[src/rtl/writeback.sv]
// Writeback stage: retires ALU results to the register file and runs single
// outstanding store/load transactions on the data-memory port.
module writeback (
    input  logic        clk,
    input  logic        resetb,
    input  logic        wb_valid,
    input  logic [31:0] wb_result,
    input  logic        wb_memwr,
    input  logic        wb_alu2reg,
    input  logic        wb_mem2reg,
    input  logic [4:0]  wb_dst_sel,
    input  logic [1:0]  wb_raddr,
    input  logic [2:0]  wb_aluop,
    input  logic [31:0] wb_waddr,
    input  logic [3:0]  wb_wstrb,
    input  logic [31:0] wb_wdata,
    output logic        wb_stall,
    output logic        dmem_req,
    output logic        dmem_we,
    output logic [31:0] dmem_addr,
    output logic [3:0]  dmem_wstrb,
    output logic [31:0] dmem_wdata,
    input  logic        dmem_ready,
    input  logic        dmem_rvalid,
    input  logic [31:0] dmem_rdata,
    output logic        reg_we,
    output logic [4:0]  reg_waddr,
    output logic [31:0] reg_wdata
);

    typedef enum logic [1:0] {IDLE, ST_REQ, LD_REQ, LD_WAIT} state_t;

    state_t      state_q, state_d;
    logic [1:0]  raddr_q, raddr_d;
    logic [2:0]  aluop_q, aluop_d;
    logic [4:0]  dst_q, dst_d;
    logic        dmem_req_q, dmem_req_d;
    logic        dmem_we_q, dmem_we_d;
    logic [31:0] dmem_addr_q, dmem_addr_d;
    logic [3:0]  dmem_wstrb_q, dmem_wstrb_d;
    logic [31:0] dmem_wdata_q, dmem_wdata_d;
    logic        reg_we_q, reg_we_d;
    logic [4:0]  reg_waddr_q, reg_waddr_d;
    logic [31:0] reg_wdata_q, reg_wdata_d;
    logic        unused_addr_bits;

    // Store addresses are word-aligned on the bus; the low bits live in wstrb.
    assign unused_addr_bits = ^wb_waddr[1:0];

    function automatic logic [31:0] load_extract(input logic [31:0] rdata,
                                                 input logic [1:0]  raddr,
                                                 input logic [2:0]  aluop);
        logic [7:0]  b;
        logic [15:0] h;
        case (raddr)
            2'd0:    b = rdata[7:0];
            2'd1:    b = rdata[15:8];
            2'd2:    b = rdata[23:16];
            default: b = rdata[31:24];
        endcase
        h = raddr[1] ? rdata[31:16] : rdata[15:0];
        case (aluop)
            3'b000:  load_extract = {{24{b[7]}}, b};
            3'b001:  load_extract = {{16{h[15]}}, h};
            3'b100:  load_extract = {24'd0, b};
            3'b101:  load_extract = {16'd0, h};
            default: load_extract = rdata;
        endcase
    endfunction

    assign wb_stall = (state_q != IDLE) || (wb_valid && (wb_memwr || wb_mem2reg));

    always_comb begin
        state_d      = state_q;
        raddr_d      = raddr_q;
        aluop_d      = aluop_q;
        dst_d        = dst_q;
        dmem_req_d   = dmem_req_q;
        dmem_we_d    = dmem_we_q;
        dmem_addr_d  = dmem_addr_q;
        dmem_wstrb_d = dmem_wstrb_q;
        dmem_wdata_d = dmem_wdata_q;
        reg_we_d     = 1'b0;
        reg_waddr_d  = reg_waddr_q;
        reg_wdata_d  = reg_wdata_q;
        case (state_q)
            IDLE: begin
                if (wb_valid) begin
                    if (wb_memwr) begin
                        state_d      = ST_REQ;
                        dmem_req_d   = 1'b1;
                        dmem_we_d    = 1'b1;
                        dmem_addr_d  = {wb_waddr[31:2], 2'b00};
                        dmem_wstrb_d = wb_wstrb;
                        dmem_wdata_d = wb_wdata;
                    end else if (wb_mem2reg) begin
                        state_d      = LD_REQ;
                        dmem_req_d   = 1'b1;
                        dmem_we_d    = 1'b0;
                        dmem_addr_d  = {wb_result[31:2], 2'b00};
                        dmem_wstrb_d = 4'b0000;
                        raddr_d      = wb_raddr;
                        aluop_d      = wb_aluop;
                        dst_d        = wb_dst_sel;
                    end else if (wb_alu2reg) begin
                        reg_we_d    = (wb_dst_sel != 5'd0);
                        reg_waddr_d = wb_dst_sel;
                        reg_wdata_d = wb_result;
                    end
                end
            end
            ST_REQ: begin
                if (dmem_ready) begin
                    state_d    = IDLE;
                    dmem_req_d = 1'b0;
                end
            end
            LD_REQ: begin
                if (dmem_ready) begin
                    state_d    = LD_WAIT;
                    dmem_req_d = 1'b0;
                end
            end
            LD_WAIT: begin
                if (dmem_rvalid) begin
                    state_d     = IDLE;
                    reg_we_d    = (dst_q != 5'd0);
                    reg_waddr_d = dst_q;
                    reg_wdata_d = load_extract(dmem_rdata, raddr_q, aluop_q);
                end
            end
            default: state_d = IDLE;
        endcase
    end

    always_ff @(posedge clk or negedge resetb) begin
        if (!resetb) begin
            state_q      <= IDLE;
            raddr_q      <= 2'd0;
            aluop_q      <= 3'd0;
            dst_q        <= 5'd0;
            dmem_req_q   <= 1'b0;
            dmem_we_q    <= 1'b0;
            dmem_addr_q  <= 32'd0;
            dmem_wstrb_q <= 4'd0;
            dmem_wdata_q <= 32'd0;
            reg_we_q     <= 1'b0;
            reg_waddr_q  <= 5'd0;
            reg_wdata_q  <= 32'd0;
        end else begin
            state_q      <= state_d;
            raddr_q      <= raddr_d;
            aluop_q      <= aluop_d;
            dst_q        <= dst_d;
            dmem_req_q   <= dmem_req_d;
            dmem_we_q    <= dmem_we_d;
            dmem_addr_q  <= dmem_addr_d;
            dmem_wstrb_q <= dmem_wstrb_d;
            dmem_wdata_q <= dmem_wdata_d;
            reg_we_q     <= reg_we_d;
            reg_waddr_q  <= reg_waddr_d;
            reg_wdata_q  <= reg_wdata_d;
        end
    end

    assign dmem_req   = dmem_req_q;
    assign dmem_we    = dmem_we_q;
    assign dmem_addr  = dmem_addr_q;
    assign dmem_wstrb = dmem_wstrb_q;
    assign dmem_wdata = dmem_wdata_q;
    assign reg_we     = reg_we_q;
    assign reg_waddr  = reg_waddr_q;
    assign reg_wdata  = reg_wdata_q;

endmodule
[config.mk]
export PLATFORM = ihp-sg13g2
export DESIGN_NAME = writeback
export DESIGN_NICKNAME = d
export VERILOG_FILES = /design/src/rtl/writeback.sv
export SDC_FILE = /design/constraint.sdc
export NUM_CORES = 1
export LEC_CHECK = 0
export ABC_AREA = 1
export BUFFER_PORTS_ARGS = -buffer_cell sg13g2_buf_4
export CAP_MARGIN = 20
export CORE_UTILIZATION = 40
export DETAILED_ROUTE_END_ITERATION = 8
export PLACE_DENSITY_LB_ADDON = 0.15
export SYNTH_ARGS = -nofsm -noshare
export SYNTH_HDL_FRONTEND = slang
export SYNTH_SLANG_ARGS = --single-unit
[constraint.sdc]
create_clock -name clk -period 2.05 [get_ports clk]
set_clock_uncertainty 0.1 [all_clocks]
set_input_delay 0.5125 -clock clk [delete_from_list [all_inputs] [get_ports clk]]
set_output_delay 0.5125 -clock clk [all_outputs]
set_load 0.1 [all_outputs]
==> impl_metrics.tcl <==
set metrics [dict create \
    avgSynthCellArea_um2 16.7 \
    dp_slack_ns 0.342 \
    cts_setup_buffers 0 \
    grt_start_max_net_pins 17 \
    cpPeakStageDelay_ns 0.20 \
    swShare 0.411 \
    drt_wl_total_um 30600 \
    ant_nets 0 \
    clkTransAtPathRegs_ns 0.02 \
    worst_slack_ns 0.467 \
    start_kind "input port" \
    drv_fanout 1 \
    worstMarginPinSlew_ns 0.395 \
    start_util 0.405 \
    tap_cells 0 \
    rows 44 \
    p_sw_mw 6.25 \
    dp_hpwl_um 25600 \
    core-area_mm2 0.0279 \
    timing.slew.headroom 0.842 \
    slew_viol_final 0 \
    status "complete, but fails checks" \
    path_cells "buf_4, nor2_2, o21ai_1, buf_4" \
    final_common_cell "buf_4" \
    peakVddDrop_v 0.00946 \
    worstPathRequired_ns 1.44 \
    maxCapViolations 0 \
    num-fill-cells 1488 \
    dr_total_vias 5719 \
    pwr-share-comb 0.451 \
    drt_drc_violations_left 0 \
    area_growth_pct 46.4 \
    multiInputGateArea_mm2 0.00448 \
    grt_pass1_wl_um 46000 \
    ys_seq_area_frac 0.513 \
    yosys_register_bits 118 \
    die_w_um 203 \
    nets 1163 \
    fmax_ghz 0.632 \
    setup_viol 0 \
    hold_path_class "flop to flop" \
    p_clk_frac 0.213 \
    cts.sinks 118 \
    yosysUniqueCellTypes 28 \
    period_needed_ns 1.58 \
    die_area_mm2 0.0412 \
    violations "fanout limit" \
    synthFlopType "dfrbpq_1" \
    fin_crit_sh 0.772 \
    hold_violations 0 \
    cts_resized 0 \
    p_per_area_mw_per_mm2 922 \
    cts_tree "done" \
    synth.cell_area_mm2 0.0113 \
    place.gp.congestion 0.597 \
    first_global_vias 6272 \
    seqPwrFrac 0.336 \
    dr.pass1.iters 4 \
    track_usage 0.100 \
    cts_buffers 49 \
    p_int_mw 8.97 \
    crit_arrival_ns 0.97 \
    final_cell_mix "buf_4, nand2_1, dfrbpq_1" \
    root_buffer "buf_8" \
    die_height_um 203 \
    rsz0062_at_grt "no" \
    vias_per_cell 5.60 \
    drive_gt1_frac 0.354 \
    wl_per_cell_um 30.0 \
    power_leakage_nw 856 \
    ios 259 \
    io_buffers 254 \
    clock_path_buffers 3 \
    yosysWarnings 1 \
    cp-end-kind "output port" \
    critPathMaxFanout 5 \
    first_iter_violations 296 \
    ctsHoldBuffers 0 \
    register_area_mm2 0.00578 \
    clk_latency_ns 0.37 \
    worst-setup-path-type "input port to output port" \
    antenna_cells 0 \
    grt-ovfl-total 0 \
    crit_path_top_delay_cell "buf_4" \
    cp_common_cell "buf_4" \
    syn_inst 675 \
    htreeDepth 5 \
    antenna_found_initial 0 \
    finalSetupTns_ns 0 \
]
worst paths after layout:
kind                             endpoint  slack [ns]          from  depth (start not counted)
max                              wb_stall        0.47      wb_memwr                          4
min                          reg_waddr[0]        0.19  reg_waddr[0]                          2
max reg2reg                 reg_wdata[11]        0.51    raddr_q[1]                         11
min reg2reg                  reg_waddr[0]        0.19  reg_waddr[0]                          2
max in group asynchronous    dmem_addr[3]        1.05        resetb                          3
min in group asynchronous  dmem_wdata[25]        0.43        resetb                          2
metal layers:
layer / track usage / vias up / wire length [um]
Metal5: 0 / - / 27
Metal4: 0.000757 / 2 / 655
Metal3: 0.159 / 99 / 13600
Metal2: 0.252 / 2612 / 16300
Metal1: - / 3006 / -
sequential cells by signal, summed over array words and instances, names as in the netlist:
| register | flops |
|---|---|
| dmem_wdata | 32 |
| dmem_addr | 30 |
| dmem_req | 1 |
| dmem_wstrb | 4 |
| aluop_q | 3 |
| reg_we | 1 |
| state_q | 2 |
| reg_waddr | 5 |
| raddr_q | 2 |
| dst_q | 5 |
| dmem_we | 1 |
| reg_wdata | 32 |
power by group through the flow:
stage / Combinational (mW) / Sequential (mW) / Clock, mW
after floorplan: 1.78 / 8.34 / 0
after global placement: 6.83 / 5.11 / 0
after detailed placement: 6.89 / 5.13 / 0
after CTS: 6.90 / 5.13 / 3.28
after global routing: 7.18 / 5.21 / 3.40
final: 6.86 / 5.12 / 3.25
worst max-delay path, delay by kind of cell:
family,cells,cell delay [ns]
AO/OA/AOI/OAI,1,0.11
buffers and inverters,2,0.29
AND/OR/NAND/NOR,1,0.05
cells by family (layout without fill, tap and decap cells):
family                 count (synthesis)  in the layout  share of synthesized area
and+or+nand+nor                      249            249                      0.174
AOI/OAI and AO/OA                    132            132                      0.122
DFF                                  118            118                      0.513
buffers and inverters                112            457                     0.0895
muxes                                 63             63                      0.101
other                                  1              2                   0.000644
metrics by stage:
step / hold WS, ns / cell area [um2] / util / instances / power, mW
2_1_floorplan: 0.179 / 11300 / - / 676 / 10.1
5_1_grt: 0.189 / 16500 / 0.593 / 1021 / 15.8
3_3_place_gp: 0.184 / 15000 / 0.537 / 962 / 11.9
6_report: 0.192 / 16500 / 0.593 / 1021 / 15.2
4_1_cts: 0.194 / 16500 / 0.593 / 1021 / 15.3
3_5_place_dp: 0.186 / 15000 / 0.537 / 962 / 12.0
layout make-up:
| cell class | instances | area share |
|---|---|---|
| Clock buffer | 49 | 0.0911 |
| Inverter | 66 | 0.0227 |
| Sequential cell | 118 | 0.350 |
| Multi-Input combinational cell | 444 | 0.271 |
| Timing Repair Buffer | 332 | 0.261 |
| Tie cell | 2 | 0.000879 |
| Clock inverter | 10 | 0.00330 |
cell usage after synthesis, types with 3 or more instances:
cell,count,area share
nand2_1,175,0.11
dfrbpq_1,118,0.51
mux2_1,63,0.10
inv_1,61,0.029
o21ai_1,58,0.047
nand3_1,42,0.034
a21oi_1,34,0.027
a21oi_2,28,0.036
buf_1,15,0.0097
buf_4,14,0.018
nor2_1,12,0.0077
a22oi_1,10,0.0096
buf_2,10,0.0080
nor2_2,6,0.0058
nand2_2,5,0.0048
buf_8,4,0.0084
buf_16,3,0.012
inv_2,3,0.0019
No activity file was read; power rests on OpenSTA's default activity.
